`config.mk`:
```
export PLATFORM = ihp-sg13g2
export DESIGN_NAME = nearest_search
export DESIGN_NICKNAME = d
export VERILOG_FILES = /design/src/rtl/nearest_pkg.sv /design/src/rtl/nearest_abs_dist.sv /design/src/rtl/nearest_search.sv
export SDC_FILE = /design/constraint.sdc
export NUM_CORES = 1
export LEC_CHECK = 0
export ABC_AREA = 1
export BUFFER_PORTS_ARGS = -buffer_cell sg13g2_buf_2
export CORE_UTILIZATION = 30
export CTS_BUF_LIST = sg13g2_buf_2 sg13g2_buf_4 sg13g2_buf_8
export DETAILED_ROUTE_END_ITERATION = 16
export PLACE_DENSITY = 0.51
export SLEW_MARGIN = 20
export SYNTH_ARGS = -nofsm -noshare
export SYNTH_HDL_FRONTEND = slang
export SYNTH_SLANG_ARGS = --single-unit
```
`constraint.sdc`:
```
create_clock -name clk -period 5.7 [get_ports clk]
set_input_delay 0.855 -clock clk [delete_from_list [all_inputs] [get_ports clk]]
set_output_delay 0.855 -clock clk [all_outputs]
set_load 0.05 [all_outputs]
```
`src/rtl/nearest_pkg.sv`:
```
// nearest_pkg: shared types for the nearest-value search block.
//   state_t : search FSM state encoding (IDLE, SCAN, DONE)
// Optional build macro (used by abs_dist): NEAREST_SIGNED_EN selects
// two's-complement operands instead of unsigned operands.
package nearest_pkg;

  typedef enum logic [1:0] {
    IDLE = 2'd0,
    SCAN = 2'd1,
    DONE = 2'd2
  } state_t;

endpackage

```
`src/rtl/nearest_abs_dist.sv`:
```
// abs_dist: combinational absolute distance |a - b| at W+1 bits.
// This module is the single distance definition shared with the two-input selector.
//   a, b : W-bit operands
//   d    : W+1-bit distance, range 0 .. 2^W-1
// Macro NEAREST_SIGNED_EN: when defined, a and b are two's complement and
// are sign-extended. When it is undefined, a and b are zero-extended.
module abs_dist #(
  parameter int W = 8
) (
  input  logic [W-1:0] a,
  input  logic [W-1:0] b,
  output logic [W:0]   d
);

  logic [W:0] ea, eb, diff;

`ifdef NEAREST_SIGNED_EN
  assign ea = {a[W-1], a};
  assign eb = {b[W-1], b};
`else
  assign ea = {1'b0, a};
  assign eb = {1'b0, b};
`endif

  // The true difference always lies within +/-(2^W-1). It therefore fits a
  // W+1-bit two's-complement value, and its magnitude fits W+1 bits unsigned.
  assign diff = ea - eb;
  assign d    = diff[W] ? (-diff) : diff;

endmodule

```
`src/rtl/nearest_search.sv`:
```
// nearest_search: latches a reference value and scans N candidates over a
// valid/ready stream. It then returns the closest candidate, its arrival
// index and its distance through a held result handshake.
//   clk, reset      : clock and synchronous active-high reset
//   start, reff     : begin a search (honoured in IDLE only) and its reference
//   busy            : high while a search is in SCAN or DONE
//   cand_valid/ready/data : candidate stream (ready high only in SCAN)
//   result_valid/ready    : result handshake (valid held until accepted)
//   result_data/idx/dist  : closest value, its index, and |value - reff|
// Macro NEAREST_SIGNED_EN (handled in abs_dist): signed operands.
import nearest_pkg::*;

module nearest_search #(
  parameter  int W  = 8,
  parameter  int N  = 8,
  localparam int IW = $clog2(N)
) (
  input  logic          clk,
  input  logic          reset,
  input  logic          start,
  input  logic [W-1:0]  reff,
  output logic          busy,
  input  logic          cand_valid,
  output logic          cand_ready,
  input  logic [W-1:0]  cand_data,
  output logic          result_valid,
  input  logic          result_ready,
  output logic [W-1:0]  result_data,
  output logic [IW-1:0] result_idx,
  output logic [W:0]    result_dist
);

  state_t        state_q, state_d;
  logic [IW-1:0] count_q, count_d;
  logic [W-1:0]  ref_q, ref_d;
  logic [W:0]    best_dist_q, best_dist_d;
  logic [W-1:0]  best_data_q, best_data_d;
  logic [IW-1:0] best_idx_q, best_idx_d;
  logic [W:0]    res_dist_q, res_dist_d;
  logic [W-1:0]  res_data_q, res_data_d;
  logic [IW-1:0] res_idx_q, res_idx_d;

  logic [W:0]    cand_dist;
  logic          take;
  logic [W:0]    upd_dist;
  logic [W-1:0]  upd_data;
  logic [IW-1:0] upd_idx;

  abs_dist #(.W(W)) u_dist (
    .a (cand_data),
    .b (ref_q),
    .d (cand_dist)
  );

  // The comparison is strict, so on a tie the earlier candidate (lower index) wins.
  // best_dist starts at all-ones, which any first candidate beats.
  assign take     = cand_dist < best_dist_q;
  assign upd_dist = take ? cand_dist : best_dist_q;
  assign upd_data = take ? cand_data : best_data_q;
  assign upd_idx  = take ? count_q   : best_idx_q;

  always_comb begin
    state_d     = state_q;
    count_d     = count_q;
    ref_d       = ref_q;
    best_dist_d = best_dist_q;
    best_data_d = best_data_q;
    best_idx_d  = best_idx_q;
    res_dist_d  = res_dist_q;
    res_data_d  = res_data_q;
    res_idx_d   = res_idx_q;
    case (state_q)
      IDLE: begin
        if (start) begin
          state_d     = SCAN;
          ref_d       = reff;
          count_d     = '0;
          best_dist_d = '1;
          best_idx_d  = '0;
        end
      end
      SCAN: begin
        if (cand_valid) begin
          count_d     = count_q + IW'(1);
          best_dist_d = upd_dist;
          best_data_d = upd_data;
          best_idx_d  = upd_idx;
          // The result registers load together with the final acceptance,
          // so result_valid and the result values appear on the same cycle.
          if (count_q == IW'(N - 1)) begin
            state_d    = DONE;
            res_dist_d = upd_dist;
            res_data_d = upd_data;
            res_idx_d  = upd_idx;
          end
        end
      end
      DONE: begin
        if (result_ready) state_d = IDLE;
      end
      default: state_d = IDLE;
    endcase
  end

  always_ff @(posedge clk) begin
    if (reset) begin
      state_q     <= IDLE;
      count_q     <= '0;
      ref_q       <= '0;
      best_dist_q <= '1;
      best_data_q <= '0;
      best_idx_q  <= '0;
      res_dist_q  <= '0;
      res_data_q  <= '0;
      res_idx_q   <= '0;
    end else begin
      state_q     <= state_d;
      count_q     <= count_d;
      ref_q       <= ref_d;
      best_dist_q <= best_dist_d;
      best_data_q <= best_data_d;
      best_idx_q  <= best_idx_d;
      res_dist_q  <= res_dist_d;
      res_data_q  <= res_data_d;
      res_idx_q   <= res_idx_d;
    end
  end

  assign busy         = (state_q != IDLE);
  assign cand_ready   = (state_q == SCAN);
  assign result_valid = (state_q == DONE);
  assign result_data  = res_data_q;
  assign result_idx   = res_idx_q;
  assign result_dist  = res_dist_q;

endmodule

```
`ihp-sg13g2_excerpts/config.mk`:
```
# Excerpt of ihp-sg13g2/config.mk
# The design's config.mk overrides what is set with ?=.
export DONT_USE_CELLS += \
sg13g2_lgcp_1 \
sg13g2_sighold \
sg13g2_slgcp_1 \
sg13g2_dfrbp_2
export CORE_MARGIN ?= 17.5
export PLACE_DENSITY ?= 0.65
export MIN_ROUTING_LAYER    ?= Metal2
export MAX_ROUTING_LAYER    ?= Metal5
```
`ihp-sg13g2_excerpts/tech.lef`:
```
# Excerpt of ihp-sg13g2/lef/sg13g2_tech.lef
LAYER Metal2
  TYPE ROUTING ;
  DIRECTION VERTICAL ;
  PITCH 0.48 ;
  WIDTH 0.20 ;
END Metal2
LAYER Metal3
  TYPE ROUTING ;
  DIRECTION HORIZONTAL ;
  PITCH 0.42 ;
  WIDTH 0.20 ;
END Metal3
LAYER Metal4
  TYPE ROUTING ;
  DIRECTION VERTICAL ;
  PITCH 0.48 ;
  WIDTH 0.20 ;
END Metal4
LAYER Metal5
  TYPE ROUTING ;
  DIRECTION HORIZONTAL ;
  PITCH 0.42 ;
  WIDTH 0.20 ;
END Metal5
# Excerpt of ihp-sg13g2/lef/sg13g2_stdcell.lef
SITE CoreSite
  CLASS CORE ;
  SIZE 0.48 BY 3.78 ;
END CoreSite
```
`ihp-sg13g2_excerpts/setRC.tcl`:
```
# Excerpt of ihp-sg13g2/setRC.tcl
# Resistance in kohm and capacitance in pF, per um of wire. Final timing uses extracted values instead.
set_layer_rc -layer Metal2 -resistance 2.53519E-03 -capacitance 1.69121E-04
set_layer_rc -layer Metal3 -resistance 1.54329E-03 -capacitance 1.82832E-04
set_layer_rc -layer Metal4 -resistance 6.31424E-04 -capacitance 1.66454E-04
set_layer_rc -layer Metal5 -resistance 6.84051E-04 -capacitance 8.57431E-05
set_wire_rc -signal -resistance 2.07259E-03 -capacitance 1.73072E-04
set_wire_rc -clock -resistance 2.48603E-03 -capacitance 1.44812E-04
```
`ihp-sg13g2_excerpts/cells.lib`:
```
/* An excerpt, not the whole library; the values are those that the flow read. Cells: for some kinds
   of gate, the type with the most instances after synthesis of run 1. Some cells of the worst setup
   path after synthesis of run 1 are included. Delay tables are given for some arcs of that path,
   cut to the rows and columns near its slews and loads. Where several tables fit an arc's edges,
   the slowest sets its delay; tables that set no delay on this path are left out. Everything else
   is left out. */
/* ihp-sg13g2/lib/sg13g2_stdcell_typ_1p20V_25C.lib */
library (sg13g2_stdcell_typ_1p20V_25C) {
  delay_model : table_lookup;
  capacitive_load_unit (1,pf);
  leakage_power_unit : "1pW";
  time_unit : "1ns";
  voltage_unit : "1V";
  nom_temperature : 25;
  nom_voltage : 1.2;
  operating_conditions (sg13g2_stdcell_typ_1p20V_25C) {
    process : 1;
    temperature : 25;
    voltage : 1.2;
  }
  lu_table_template (TIMING_DELAY_7x7ds1) {
    variable_1 : input_net_transition;
    variable_2 : total_output_net_capacitance;
  }
  cell (sg13g2_a21oi_1) {
    area : 9.072;
    cell_leakage_power : 114.477;
    pin (Y) {
      direction : "output";
      function : "!((A1*A2)+B1)";
      timing () {
        related_pin : "A1";
        timing_sense : negative_unate;
        timing_type : combinational;
        cell_fall (TIMING_DELAY_7x7ds1) {
          index_1 ("0.0186, 0.0966");
          index_2 ("0.001, 0.0234");
          values ( \
            "0.0394872, 0.134277", \
            "0.0686326, 0.176287" \
          );
        }
      }
    }
    pin (A1) {
      direction : "input";
      capacitance : 0.00301392;
    }
    pin (A2) {
      direction : "input";
      capacitance : 0.00304949;
    }
    pin (B1) {
      direction : "input";
      capacitance : 0.00287829;
    }
  }
  cell (sg13g2_buf_16) {
    area : 45.36;
    pin (X) {
      direction : "output";
      function : "A";
      timing () {
        related_pin : "A";
        timing_sense : positive_unate;
        timing_type : combinational;
        cell_rise (TIMING_DELAY_7x7ds1) {
          index_1 ("0.0186, 0.0966, 0.174");
          index_2 ("0.001, 0.3744");
          values ( \
            "0.0559696, 0.129942", \
            "0.09361, 0.168776", \
            "0.118026, 0.195208" \
          );
        }
      }
    }
    pin (A) {
      direction : "input";
      capacitance : 0.0170499;
    }
  }
  cell (sg13g2_dfrbpq_1) {
    area : 48.9888;
    cell_leakage_power : 510.516;
    pin (Q) {
      direction : "output";
      function : "IQ";
    }
    pin (CLK) {
      direction : "input";
      capacitance : 0.00276968;
    }
    pin (D) {
      direction : "input";
      capacitance : 0.00141962;
    }
    pin (RESET_B) {
      direction : "input";
      capacitance : 0.00508666;
    }
    ff (IQ,IQN) {
      clear : "RESET_B'";
      clocked_on : "CLK";
      next_state : "D";
    }
  }
  cell (sg13g2_nand2_1) {
    area : 7.2576;
    cell_leakage_power : 81.2456;
    pin (Y) {
      direction : "output";
      function : "!(A*B)";
      timing () {
        related_pin : "A";
        timing_sense : negative_unate;
        timing_type : combinational;
        cell_rise (TIMING_DELAY_7x7ds1) {
          index_1 ("0.0186, 0.0966");
          index_2 ("0.001, 0.0234");
          values ( \
            "0.022718, 0.0868603", \
            "0.0437056, 0.129513" \
          );
        }
      }
    }
    pin (A) {
      direction : "input";
      capacitance : 0.00288593;
    }
    pin (B) {
      direction : "input";
      capacitance : 0.00297812;
    }
  }
  cell (sg13g2_o21ai_1) {
    area : 9.072;
    pin (Y) {
      direction : "output";
      function : "!((A1+A2)*B1)";
      timing () {
        related_pin : "B1";
        timing_sense : negative_unate;
        timing_type : combinational;
        when : "(!A1 * A2)";
        cell_rise (TIMING_DELAY_7x7ds1) {
          index_1 ("0.0186, 0.0966");
          index_2 ("0.001, 0.0234");
          values ( \
            "0.0262113, 0.103863", \
            "0.049992, 0.147256" \
          );
        }
      }
    }
    pin (A1) {
      direction : "input";
      capacitance : 0.00337155;
    }
    pin (A2) {
      direction : "input";
      capacitance : 0.0033406;
    }
    pin (B1) {
      direction : "input";
      capacitance : 0.00320963;
    }
  }
}
```
---- Cells and area after synthesis of run 1, for the excerpt's cell types ----
cells by type
  library cell                   number  area (um^2)
  nand2_1                        54      391.9
  a21oi_1                        53      480.8
  dfrbpq_1                       52      2547.4
  o21ai_1                        48      435.5
  buf_16                         2       90.7
  types not in the excerpt (25)  164     1625.7
  total                          373     5572.0

---- Worst setup path after synthesis of run 1, arc by arc ----
Ideal clock, no wire load.
start of the path
  path kind ............................... input -> register
  arrival at the input port ............... 0.8550 ns
arc by arc
  library cell    arc    edges       slew at the input (ns)  load capacitance (pF)  arc delay (ns)  arrival at the output (ns)
  nor2_2          A->Y   fall->rise  0.0000                  0.0121                 0.0661          0.9211
  o21ai_1         A1->Y  rise->fall  0.0677                  0.0079                 0.0941          1.0153
  nand2_1         A->Y   fall->rise  0.0695                  0.0057                 0.0528          1.0680
  nand2_2         A->Y   rise->fall  0.0464                  0.0106                 0.0578          1.1258
  nand2_2         A->Y   fall->rise  0.0480                  0.0057                 0.0351          1.1609
  nand2_2         A->Y   rise->fall  0.0379                  0.0106                 0.0550          1.2160
  nand2_2         A->Y   fall->rise  0.0466                  0.0057                 0.0348          1.2508
  nand2_2         A->Y   rise->fall  0.0378                  0.0106                 0.0550          1.3058
  nand2_2         A->Y   fall->rise  0.0466                  0.0057                 0.0348          1.3405
  nand2_2         A->Y   rise->fall  0.0378                  0.0106                 0.0550          1.3955
  nand2_2         A->Y   fall->rise  0.0466                  0.0057                 0.0348          1.4303
  nand2_2         A->Y   rise->fall  0.0379                  0.0106                 0.0550          1.4853
  [5 not listed]  -      -           -                       -                      -               -
  a21oi_1         A1->Y  fall->rise  0.0787                  0.0031                 0.0796          1.8778
  nand2_1         B->Y   rise->fall  0.0566                  0.0055                 0.0670          1.9447
  nand2_2         A->Y   fall->rise  0.0469                  0.0057                 0.0348          1.9795
  nand2_2         A->Y   rise->fall  0.0301                  0.0055                 0.0410          2.0206
  nand2_2         A->Y   fall->rise  0.0312                  0.0057                 0.0306          2.0512
  nand2_2         A->Y   rise->fall  0.0310                  0.0141                 0.0608          2.1120
  nand3_1         A->Y   fall->rise  0.0599                  0.0039                 0.0476          2.1596
  buf_4           A->X   rise->rise  0.0480                  0.0522                 0.1286          2.2882
  buf_16          A->X   rise->rise  0.0684                  0.0370                 0.0872          2.3755
  nand2b_1        B->Y   rise->fall  0.0254                  0.0031                 0.0490          2.4244
  o21ai_1         B1->Y  fall->rise  0.0339                  0.0060                 0.0490          2.4734
  a21oi_1         A1->Y  rise->fall  0.0958                  0.0014                 0.0704          2.5438
at the end point
  arrival time ............................ 2.5438 ns
  required time ........................... 5.5738 ns
  path slack .............................. 3.0300 ns

==> impl_metrics.xml, run 1 <==
<?xml version="1.0" encoding="UTF-8"?>
<metrics>
  <group name="yosys">
    <metric name="postSynthCellCount" unit="">373</metric>
    <metric name="syn_area_cell" unit="um2">14.9</metric>
    <metric name="synth_compound_area_share" unit="%">17.4</metric>
    <metric name="post_syn_area" unit="um2">5570</metric>
    <metric name="ys.flop_type" unit="">sg13g2_dfrbpq_1</metric>
    <metric name="synth_simple_gate_area_share" unit="%">23.2</metric>
    <metric name="synth.area.mux_share" unit="%">0</metric>
    <metric name="synth.yosys.warnings" unit="">1</metric>
    <metric name="synth_comb_area_leader" unit="">simple AND/OR/NAND/NOR gates</metric>
    <metric name="yosysSeqAreaShare" unit="%">45.7</metric>
    <metric name="synth_cell_type_count" unit="">30</metric>
    <metric name="synth_xor_area_share" unit="%">4.69</metric>
    <metric name="synth_seq_cells" unit="">52</metric>
  </group>
  <group name="timing">
    <metric name="setup_violations" unit="">0</metric>
    <metric name="final_hold_violating_endpoints" unit="">0</metric>
    <metric name="fin_worst_skew" unit="ns">0.00897</metric>
    <metric name="worstMarginPinSlew" unit="ns">0.367</metric>
    <metric name="maxClockFrequency" unit="MHz">299</metric>
    <metric name="finalCriticalPeriod" unit="ns">3.34</metric>
    <metric name="slew_violations" unit="">0</metric>
    <metric name="setup_tns" unit="ns">0</metric>
    <metric name="rsz0062_at_grt" unit="">false</metric>
    <metric name="slew_headroom" unit="%">85.4</metric>
    <metric name="max_fanout_violation_count" unit="">0</metric>
    <metric name="min_period_over_period" unit="%">58.6</metric>
  </group>
  <group name="global_route">
    <metric name="grt_total_ovfl" unit="">0</metric>
    <metric name="grt_max_degree" unit="">9</metric>
    <metric name="antenna_violations_before_repair" unit="">0</metric>
    <metric name="grt_pass1_wl" unit="um">17000</metric>
    <metric name="via_count_of_the_first_global_routing_pass" unit="">2785</metric>
    <metric name="track_usage" unit="%">5.18</metric>
  </group>
  <group name="die">
    <metric name="start_util" unit="%">31.0</metric>
    <metric name="num_io_pins" unit="">44</metric>
    <metric name="die_width" unit="um">171</metric>
    <metric name="die_area" unit="um2">29300</metric>
    <metric name="fp.dieH" unit="um">171</metric>
    <metric name="tapcell.inserted" unit="">0</metric>
    <metric name="placementRows" unit="">35</metric>
    <metric name="core-area" unit="um2">18000</metric>
  </group>
  <group name="layout">
    <metric name="filler_cell_count" unit="">1221</metric>
    <metric name="total_area_of_multi_input_combinational_cells" unit="um2">2520</metric>
    <metric name="leading_cell_type_in_the_layout_fill_and_taps_excluded" unit="">sg13g2_nand2_1</metric>
    <metric name="n_antenna_cell" unit="">0</metric>
    <metric name="post_route_cells_drive_above_1_share" unit="%">17.9</metric>
    <metric name="final_cell_area" unit="um2">6370</metric>
    <metric name="layout_common_cells" unit="">sg13g2_nand2_1, sg13g2_a21oi_1, sg13g2_dfrbpq_1, sg13g2_tiehi, sg13g2_o21ai_1</metric>
    <metric name="layout-area-overhead-vs-synth" unit="%">14.4</metric>
    <metric name="layout.nets" unit="">504</metric>
    <metric name="seq_area" unit="um2">2550</metric>
  </group>
  <group name="cts">
    <metric name="numCtsBuffers" unit="">9</metric>
    <metric name="clock_network_latency_to_the_later_pin_of_the_worst_skew_pair" unit="ns">0.24</metric>
    <metric name="postCtsSetupRepairBufs" unit="">0</metric>
    <metric name="clock_tree_buffer_depth" unit="">2</metric>
    <metric name="root_buffer" unit="">sg13g2_buf_4</metric>
    <metric name="clkTransAtPathRegs" unit="ns">0.05</metric>
    <metric name="cts_sinks" unit="">52</metric>
    <metric name="cts_resized" unit="">0</metric>
    <metric name="post_cts_hold_buffer_count" unit="">0</metric>
    <metric name="cts_tree" unit="">done</metric>
    <metric name="htreeDepth" unit="">3</metric>
  </group>
  <group name="critical_path">
    <metric name="worst_r2r_startpoint" unit="">ref_q[0]</metric>
    <metric name="critPathRequiredTime" unit="ns">5.81</metric>
    <metric name="r2r_cells" unit="">31</metric>
    <metric name="critical_path.slowest_cell" unit="">sg13g2_nand3_1</metric>
    <metric name="startpoint_type" unit="">input pin</metric>
    <metric name="r2r-end" unit="">result_data[7]</metric>
    <metric name="crit_type" unit="">input pin to flop</metric>
    <metric name="r2r_setup_slack" unit="ns">2.81</metric>
    <metric name="worst_path_largest_cell_delay" unit="ns">0.27</metric>
    <metric name="timing.critical_path.to_type" unit="">flop</metric>
    <metric name="worstSetupStartpoint" unit="">cand_data[0]</metric>
    <metric name="crit_path_top_cell_by_count" unit="">sg13g2_nand2_2</metric>
    <metric name="cp.arrival" unit="ns">3.46</metric>
    <metric name="maximum_net_fanout_on_the_critical_path" unit="">8</metric>
    <metric name="crit_path_end" unit="">result_data[7]</metric>
  </group>
  <group name="placed_design">
    <metric name="port-buffer-count" unit="">42</metric>
    <metric name="post-dp-hpwl" unit="um">8620</metric>
    <metric name="gp_congestion" unit="">0.508</metric>
    <metric name="placed_cell_area" unit="um2">6220</metric>
  </group>
  <group name="flow_run">
    <metric name="max_cap_viol_count" unit="">0</metric>
  </group>
  <group name="power">
    <metric name="power-per-cell-area" unit="nW/um2">129</metric>
    <metric name="power.static_leakage" unit="uW">0.740</metric>
    <metric name="finalPower" unit="uW">819</metric>
    <metric name="peak_supply_drop" unit="V">0.00122</metric>
  </group>
  <group name="detailed_routing">
    <metric name="drt-initial-drc-count" unit="">105</metric>
    <metric name="antenna_left" unit="">0</metric>
    <metric name="detail_route.first_pass.iterations" unit="">4</metric>
    <metric name="vias" unit="">2611</metric>
    <metric name="route.detailed.drc" unit="">0</metric>
    <metric name="routed_wirelength" unit="um">10600</metric>
    <metric name="route.detailed.vias_per_inst" unit="">5.38</metric>
    <metric name="routed_length_per_instance" unit="um">21.8</metric>
  </group>
  <group name="min_path">
    <metric name="hold-path-cell-count" unit="">2</metric>
    <metric name="timing.hold.worst.class" unit="">flop to flop</metric>
  </group>
  <group name="run_status">
    <metric name="status" unit="">complete, no violations</metric>
  </group>
</metrics>
worst max-delay path, delay by kind of cell:
kind,cells,cell delay (ns)
and+or+nand+nor,23,1.52
buffers and inverters,4,0.65
AOI/OAI and AO/OA,3,0.26
xor gates and xnor gates,1,0.17
Yosys cell counts (all sizes together) (2+ instances only):
cell type	instances	area (um2)
xnor2	11	160
nand4	12	131
buf	18	263
nor2b	5	45.4
nor2	12	98.0
dfrbpq	52	2550
nand3	17	154
nand2	72	588
a21oi	55	510
inv	33	194
xor2	7	102
nand2b	15	185
dlygate4sd2	2	29.0
and2	7	63.5
o21ai	48	435
nor3	2	18.1
per-stage QoR:
| step | setup slack [ns] | hold WS, ns | util (%) | std cells |
|---|---|---|---|---|
| after floorplan | 3.03 | 0.274 | - | 424 |
| after global placement | 2.20 | 0.292 | 34.6 | 472 |
| after detailed placement | 2.11 | 0.294 | 34.6 | 472 |
| after CTS | 2.37 | 0.310 | 35.5 | 485 |
| after global routing | 2.06 | 0.319 | 35.5 | 485 |
| final | 2.36 | 0.307 | 35.5 | 485 |
how the worst min path moves through the flow:
stage               slack (ns)  startpoint         end
finish                    0.31    ref_q[0]    ref_q[0]
CTS                       0.31    ref_q[0]    ref_q[0]
global placement          0.29    ref_q[0]    ref_q[0]
global route              0.32    ref_q[0]    ref_q[0]
detailed placement        0.29    ref_q[0]    ref_q[0]
floorplan                 0.27  count_q[1]  count_q[1]
sequential cells by signal, indices dropped and copies added (netlist names):
signal and flops:
result_dist 8, best_idx_q 3, best_dist_q 9, result_data 8
result_idx 3, state_q 2, count_q 3, ref_q 8
best_data_q 8
report_power, final:
part           total [uW]  internal (uW)  switching, uW
clock                 147           60.5           86.0
sequential            514            506           8.44
combinational         158           56.3            102
total                 819            623            196
layout make-up:
type | instances | share of cell area [%]
sequential | 52 | 40.0
multi-input combinational | 266 | 39.6
timing repair buffer | 68 | 8.94
tie | 53 | 6.04
inverter | 33 | 3.05
clock buffer | 9 | 2.05
clock inverter | 4 | 0.342
routing by layer:
metal	up-vias	GRT usage [%]	wire (um)
Metal1	1447	-	-
Metal2	1140	11.9	5370
Metal3	24	9.03	5020
Metal4	0	0	182
Metal5	-	0	0
cell families (layout without fill, tap and decap cells):
kind of cell	count (synthesis)	after routing
compound gates	105	105
buf+inv	53	114
simple gates	143	143
xor+xnor	18	18
flops	52	52
other cells	2	53
(Power assumes the default switching activity.)
==> run 2, diff against run 1 <==
Clock period 5.7 ns to 3.23 ns, I/O delays scaled along.
==> impl_metrics.xml, run 2 (synthesized netlist as in run 1, its figures left out) <==
<?xml version="1.0" encoding="UTF-8"?>
<metrics>
  <group name="run_status">
    <metric name="status" unit="">complete, no violations</metric>
  </group>
  <group name="min_path">
    <metric name="timing.hold.worst.class" unit="">flop to flop</metric>
  </group>
  <group name="timing">
    <metric name="maxClockFrequency" unit="MHz">392</metric>
    <metric name="setup_violations" unit="">0</metric>
    <metric name="max_fanout_violation_count" unit="">0</metric>
    <metric name="setup_tns" unit="ns">0</metric>
    <metric name="fin_worst_skew" unit="ns">0.00353</metric>
    <metric name="final.setup.worst_slack" unit="ns">0.676</metric>
    <metric name="slew_violations" unit="">0</metric>
    <metric name="rsz0062_at_grt" unit="">false</metric>
    <metric name="final_hold_violating_endpoints" unit="">0</metric>
    <metric name="min_period_over_period" unit="%">79.1</metric>
    <metric name="final.hold.worst_slack" unit="ns">0.309</metric>
    <metric name="slew_headroom" unit="%">80.9</metric>
    <metric name="worstMarginPinSlew" unit="ns">0.479</metric>
    <metric name="finalCriticalPeriod" unit="ns">2.55</metric>
  </group>
  <group name="detailed_routing">
    <metric name="routed_length_per_instance" unit="um">21.4</metric>
    <metric name="routed_wirelength" unit="um">10400</metric>
    <metric name="route.detailed.drc" unit="">0</metric>
    <metric name="wl_metal3" unit="um">5150</metric>
    <metric name="routedLengthmetal2" unit="um">5120</metric>
    <metric name="detail_route.first_pass.iterations" unit="">4</metric>
    <metric name="antenna_left" unit="">0</metric>
    <metric name="vias" unit="">2659</metric>
    <metric name="metal4_length" unit="um">178</metric>
    <metric name="drt-initial-drc-count" unit="">73</metric>
    <metric name="route.detailed.vias_per_inst" unit="">5.46</metric>
  </group>
  <group name="global_route">
    <metric name="grt_use_metal2" unit="%">11.4</metric>
    <metric name="grt_max_degree" unit="">9</metric>
    <metric name="groute.layer.metal3.usage" unit="%">9.00</metric>
    <metric name="antenna_violations_before_repair" unit="">0</metric>
    <metric name="grt_total_ovfl" unit="">0</metric>
    <metric name="grt_pass1_wl" unit="um">16800</metric>
    <metric name="via_count_of_the_first_global_routing_pass" unit="">2777</metric>
    <metric name="gr-usage-metal4" unit="%">0</metric>
    <metric name="track_usage" unit="%">5.06</metric>
    <metric name="grt_most_used_layer" unit="">Metal2</metric>
  </group>
  <group name="die">
    <metric name="placementRows" unit="">35</metric>
    <metric name="die_area" unit="um2">29300</metric>
    <metric name="start_util" unit="%">31.0</metric>
    <metric name="core-area" unit="um2">18000</metric>
    <metric name="fp.dieH" unit="um">171</metric>
    <metric name="die_width" unit="um">171</metric>
    <metric name="num_io_pins" unit="">44</metric>
    <metric name="tapcell.inserted" unit="">0</metric>
  </group>
  <group name="layout">
    <metric name="filler_cell_count" unit="">1217</metric>
    <metric name="n_antenna_cell" unit="">0</metric>
    <metric name="post_route_cells_drive_above_1_share" unit="%">17.9</metric>
    <metric name="layout_common_cells" unit="">sg13g2_nand2_1, sg13g2_a21oi_1, sg13g2_dfrbpq_1, sg13g2_tiehi, sg13g2_o21ai_1</metric>
    <metric name="largest_register_ffs" unit="">9</metric>
    <metric name="leading_cell_type_in_the_layout_fill_and_taps_excluded" unit="">sg13g2_nand2_1</metric>
    <metric name="layout.nets" unit="">506</metric>
    <metric name="largest_register" unit="">best_dist_q</metric>
    <metric name="layout-area-overhead-vs-synth" unit="%">14.6</metric>
  </group>
  <group name="power">
    <metric name="power-per-cell-area" unit="nW/um2">225</metric>
    <metric name="finalPower" unit="uW">1440</metric>
    <metric name="power.static_leakage" unit="uW">0.739</metric>
    <metric name="peak_supply_drop" unit="V">0.00277</metric>
  </group>
  <group name="cts">
    <metric name="cts_tree" unit="">done</metric>
    <metric name="clock_network_latency_to_the_later_pin_of_the_worst_skew_pair" unit="ns">0.24</metric>
    <metric name="htreeDepth" unit="">3</metric>
    <metric name="clock_tree_buffer_depth" unit="">2</metric>
    <metric name="numCtsBuffers" unit="">9</metric>
    <metric name="clkTransAtPathRegs" unit="ns">0.05</metric>
    <metric name="cts_resized" unit="">0</metric>
    <metric name="cts_sinks" unit="">52</metric>
    <metric name="postCtsSetupRepairBufs" unit="">0</metric>
    <metric name="post_cts_hold_buffer_count" unit="">0</metric>
    <metric name="root_buffer" unit="">sg13g2_buf_4</metric>
  </group>
  <group name="placed_design">
    <metric name="place_worst_setup_slack" unit="ns">0.395</metric>
    <metric name="gp_congestion" unit="">0.506</metric>
    <metric name="post-dp-hpwl" unit="um">8400</metric>
    <metric name="port-buffer-count" unit="">42</metric>
  </group>
  <group name="critical_path">
    <metric name="crit_type" unit="">input pin to flop</metric>
    <metric name="cp.arrival" unit="ns">2.67</metric>
    <metric name="startpoint_type" unit="">input pin</metric>
    <metric name="maximum_net_fanout_on_the_critical_path" unit="">8</metric>
    <metric name="critPathRequiredTime" unit="ns">3.34</metric>
    <metric name="timing.critical_path.to_type" unit="">flop</metric>
  </group>
  <group name="flow_run">
    <metric name="max_cap_viol_count" unit="">0</metric>
  </group>
</metrics>
==> run 2: final timing paths <==
kind                startpoint              to  slack [ns]  cells after the start
setup / recovery  cand_data[0]  best_data_q[6]        0.68                     28
hold / removal        ref_q[0]        ref_q[0]        0.31                      2
setup reg to reg      ref_q[0]  best_data_q[6]        0.77                     28
hold reg to reg       ref_q[0]        ref_q[0]        0.31                      2
==> run 2: critical path: stages <==
cell and delay, ns:
sg13g2_buf_2 0.07, sg13g2_nor2_2 0.09, sg13g2_o21ai_1 0.11, sg13g2_nand2_1 0.06
sg13g2_nand2_2 0.06, sg13g2_nand2_2 0.04, sg13g2_nand2_2 0.06, sg13g2_nand2_2 0.04
sg13g2_nand2_2 0.06, sg13g2_nand2_2 0.04, sg13g2_nand2_2 0.06, sg13g2_nand2_2 0.04
sg13g2_nand2_2 0.06, sg13g2_nand2_2 0.06, sg13g2_nand2_2 0.09, sg13g2_inv_4 0.04
sg13g2_nand2_2 0.04, sg13g2_xor2_1 0.14, sg13g2_nor2_1 0.08, sg13g2_a21oi_2 0.07
sg13g2_nand2_2 0.06, sg13g2_nand2_2 0.03, sg13g2_nand2_2 0.04, sg13g2_nand2_2 0.06
sg13g2_nand3_1 0.19, sg13g2_buf_1 0.21, sg13g2_o21ai_1 0.19, sg13g2_a21oi_1 0.10
==> run 2: through the flow <==
stage	std cells	utilization (%)	area [um2]
global placement	474	34.7	6230
global route	487	35.5	6390
finish	487	35.5	6390
CTS	487	35.5	6390
detailed placement	474	34.7	6230
floorplan	424	-	5940
==> run 2: layout make-up <==
type / instances / area, um2 / area share (%)
inverters: 33 / 194 / 3.04
clock inverters: 4 / 21.8 / 0.341
tie cells: 53 / 385 / 6.02
flip-flops and latches: 52 / 2550 / 39.9
repair buffers: 70 / 584 / 9.15
multi-input cells: 266 / 2520 / 39.5
clock buffers: 9 / 131 / 2.05
==> run 2: per-layer routing <==
layer	part of all wire (%)	vias up
Metal2	49	1179
Metal4	1.7	0
Metal1	-	1453
Metal3	49	27
Metal5	0	-
==> run 2: power by group <==
part | internal (uW) | total (uW) | switching (uW)
sequential | 893 | 906 | 13.5
combinational | 99.8 | 280 | 180
clock | 107 | 254 | 147
==> run 3, diff against run 2 <==
Clock period 3.23 ns to 2.36 ns, I/O delays scaled along.
==> impl_metrics.xml, run 3 (synthesized netlist as in run 1, its figures left out) <==
<?xml version="1.0" encoding="UTF-8"?>
<metrics>
  <group name="global_route">
    <metric name="grt_total_ovfl" unit="">0</metric>
    <metric name="antenna_violations_before_repair" unit="">0</metric>
    <metric name="grt_max_degree" unit="">9</metric>
    <metric name="via_count_of_the_first_global_routing_pass" unit="">2859</metric>
    <metric name="track_usage" unit="%">5.13</metric>
    <metric name="grt_pass1_wl" unit="um">17100</metric>
  </group>
  <group name="timing">
    <metric name="maxClockFrequency" unit="MHz">443</metric>
    <metric name="worstMarginPinSlew" unit="ns">0.465</metric>
    <metric name="fin_worst_skew" unit="ns">0.00658</metric>
    <metric name="max_fanout_violation_count" unit="">0</metric>
    <metric name="slew_headroom" unit="%">81.5</metric>
    <metric name="min_period_over_period" unit="%">95.7</metric>
    <metric name="final_hold_violating_endpoints" unit="">0</metric>
    <metric name="setup_violations" unit="">0</metric>
    <metric name="rsz0062_at_grt" unit="">true</metric>
    <metric name="slew_violations" unit="">0</metric>
    <metric name="finalCriticalPeriod" unit="ns">2.26</metric>
  </group>
  <group name="detailed_routing">
    <metric name="routedLengthmetal2" unit="um">5640</metric>
    <metric name="vias" unit="">2750</metric>
    <metric name="route.detailed.drc" unit="">0</metric>
    <metric name="detail_route.first_pass.iterations" unit="">4</metric>
    <metric name="antenna_left" unit="">0</metric>
    <metric name="route.detailed.vias_per_inst" unit="">5.20</metric>
    <metric name="wl_metal3" unit="um">4930</metric>
    <metric name="routed_wirelength" unit="um">10700</metric>
    <metric name="metal4_length" unit="um">124</metric>
    <metric name="drt-initial-drc-count" unit="">112</metric>
    <metric name="routed_length_per_instance" unit="um">20.2</metric>
  </group>
  <group name="critical_path">
    <metric name="worst_path_largest_cell_delay" unit="ns">0.18</metric>
    <metric name="startpoint_type" unit="">flop</metric>
    <metric name="crit_type" unit="">flop to flop</metric>
    <metric name="maximum_net_fanout_on_the_critical_path" unit="">6</metric>
    <metric name="cp.arrival" unit="ns">2.37</metric>
    <metric name="timing.critical_path.to_type" unit="">flop</metric>
    <metric name="critPathRequiredTime" unit="ns">2.48</metric>
    <metric name="crit_path_top_cell_by_count" unit="">sg13g2_nand2_2</metric>
    <metric name="r2r_setup_slack" unit="ns">0.10</metric>
    <metric name="critical_path.slowest_cell" unit="">sg13g2_dfrbpq_1</metric>
  </group>
  <group name="layout">
    <metric name="layout_common_cells" unit="">sg13g2_buf_1, sg13g2_dfrbpq_1, sg13g2_tiehi</metric>
    <metric name="largest_register" unit="">best_dist_q</metric>
    <metric name="post_route_cells_drive_above_1_share" unit="%">20.0</metric>
    <metric name="layout.nets" unit="">548</metric>
    <metric name="layout-area-overhead-vs-synth" unit="%">22.4</metric>
    <metric name="largest_register_ffs" unit="">9</metric>
    <metric name="n_antenna_cell" unit="">0</metric>
    <metric name="filler_cell_count" unit="">1194</metric>
    <metric name="leading_cell_type_in_the_layout_fill_and_taps_excluded" unit="">sg13g2_buf_1</metric>
    <metric name="utilization" unit="%">38.0</metric>
  </group>
  <group name="die">
    <metric name="num_io_pins" unit="">44</metric>
    <metric name="die_width" unit="um">171</metric>
    <metric name="fp.dieH" unit="um">171</metric>
    <metric name="die_area" unit="um2">29300</metric>
    <metric name="tapcell.inserted" unit="">0</metric>
    <metric name="core-area" unit="um2">18000</metric>
    <metric name="start_util" unit="%">31.0</metric>
    <metric name="placementRows" unit="">35</metric>
  </group>
  <group name="cts">
    <metric name="htreeDepth" unit="">3</metric>
    <metric name="numCtsBuffers" unit="">9</metric>
    <metric name="cts_tree" unit="">done</metric>
    <metric name="clkTransAtPathRegs" unit="ns">0.05</metric>
    <metric name="cts_sinks" unit="">52</metric>
    <metric name="root_buffer" unit="">sg13g2_buf_4</metric>
    <metric name="clock_tree_buffer_depth" unit="">2</metric>
    <metric name="clock_network_latency_to_the_later_pin_of_the_worst_skew_pair" unit="ns">0.24</metric>
  </group>
  <group name="placed_design">
    <metric name="port-buffer-count" unit="">42</metric>
    <metric name="post-dp-hpwl" unit="um">8550</metric>
    <metric name="gp_congestion" unit="">0.512</metric>
  </group>
  <group name="power">
    <metric name="finalPower" unit="uW">2050</metric>
    <metric name="peak_supply_drop" unit="V">0.00669</metric>
    <metric name="power-per-cell-area" unit="nW/um2">301</metric>
    <metric name="power.static_leakage" unit="uW">0.719</metric>
  </group>
  <group name="min_path">
    <metric name="timing.hold.worst.class" unit="">flop to flop</metric>
  </group>
  <group name="run_status">
    <metric name="status" unit="">complete, no violations</metric>
  </group>
  <group name="flow_run">
    <metric name="max_cap_viol_count" unit="">0</metric>
  </group>
</metrics>
run 3: cell count changes in the layout (fill, tap and decap cells not counted), sizes merged:
cell,change
buf,+42
run 3: cell type report:
class / count / area (um2) / area share [%]
repair buffers: 112 / 980 / 14.4
tie cells: 53 / 385 / 5.64
clock inverters: 4 / 21.8 / 0.319
multi-input cells: 266 / 2560 / 37.6
clock buffers: 9 / 131 / 1.91
inverters: 33 / 194 / 2.85
flip-flops and latches: 52 / 2550 / 37.3
run 3: stage by stage:
| step | setup WS [ns] | setup TNS (ns) | std cells | hold slack, ns | instance area (um2) |
|---|---|---|---|---|---|
| 2_1_floorplan | 0.191 | 0 | 424 | 0.274 | 5940 |
| 3_3_place_gp | -0.0756 | -1.02 | 508 | 0.290 | 6550 |
| 3_5_place_dp | -0.0780 | -1.28 | 508 | 0.300 | 6550 |
| 4_1_cts | 0.108 | 0 | 521 | 0.298 | 6700 |
| 5_1_grt | -0.128 | -2.84 | 529 | 0.279 | 6820 |
| 6_report | 0.102 | 0 | 529 | 0.312 | 6820 |
run 3: repair_timing:
item                                    in CTS  in global routing
gates resized for setup                      0                 12
hold endpoints to repair                     0                  0
endpoints found under the setup margin       0                 38
setup buffers                                0                  8
hold buffers                                 0                  0
run 3: power breakdown:
part / total (uW) / switching (uW) / internal, uW
Clock: 353 / 206 / 146
Sequential: 1240 / 19.2 / 1220
Combinational: 458 / 265 / 193
Total: 2050 / 490 / 1560
run 3: path summary, 6_finish.rpt:
check | endpoint | cells past startpoint | startpoint
setup reg to reg | best_idx_q[1] | 30 | ref_q[1]
hold / removal | best_idx_q[2] | 2 | best_idx_q[2]
setup / recovery | best_idx_q[1] | 30 | ref_q[1]
hold reg to reg | best_idx_q[2] | 2 | best_idx_q[2]
run 3: per-layer routing:
metal	share of wire (%)	GRT usage, %	up-vias
Metal1	-	-	1535
Metal2	53	12.3	1182
Metal3	46	8.57	33
Metal4	1.2	0	0
Metal5	0	0	-
run 3: worst max-delay path, delay by kind of cell (launching register included):
| kind | cells | cell delay (ns) |
|---|---|---|
| and+or+nand+nor | 22 | 1.17 |
| xor gates and xnor gates | 1 | 0.16 |
| DFF | 1 | 0.18 |
| AOI/OAI and AO/OA | 3 | 0.27 |
| buffers and inverters | 4 | 0.35 |
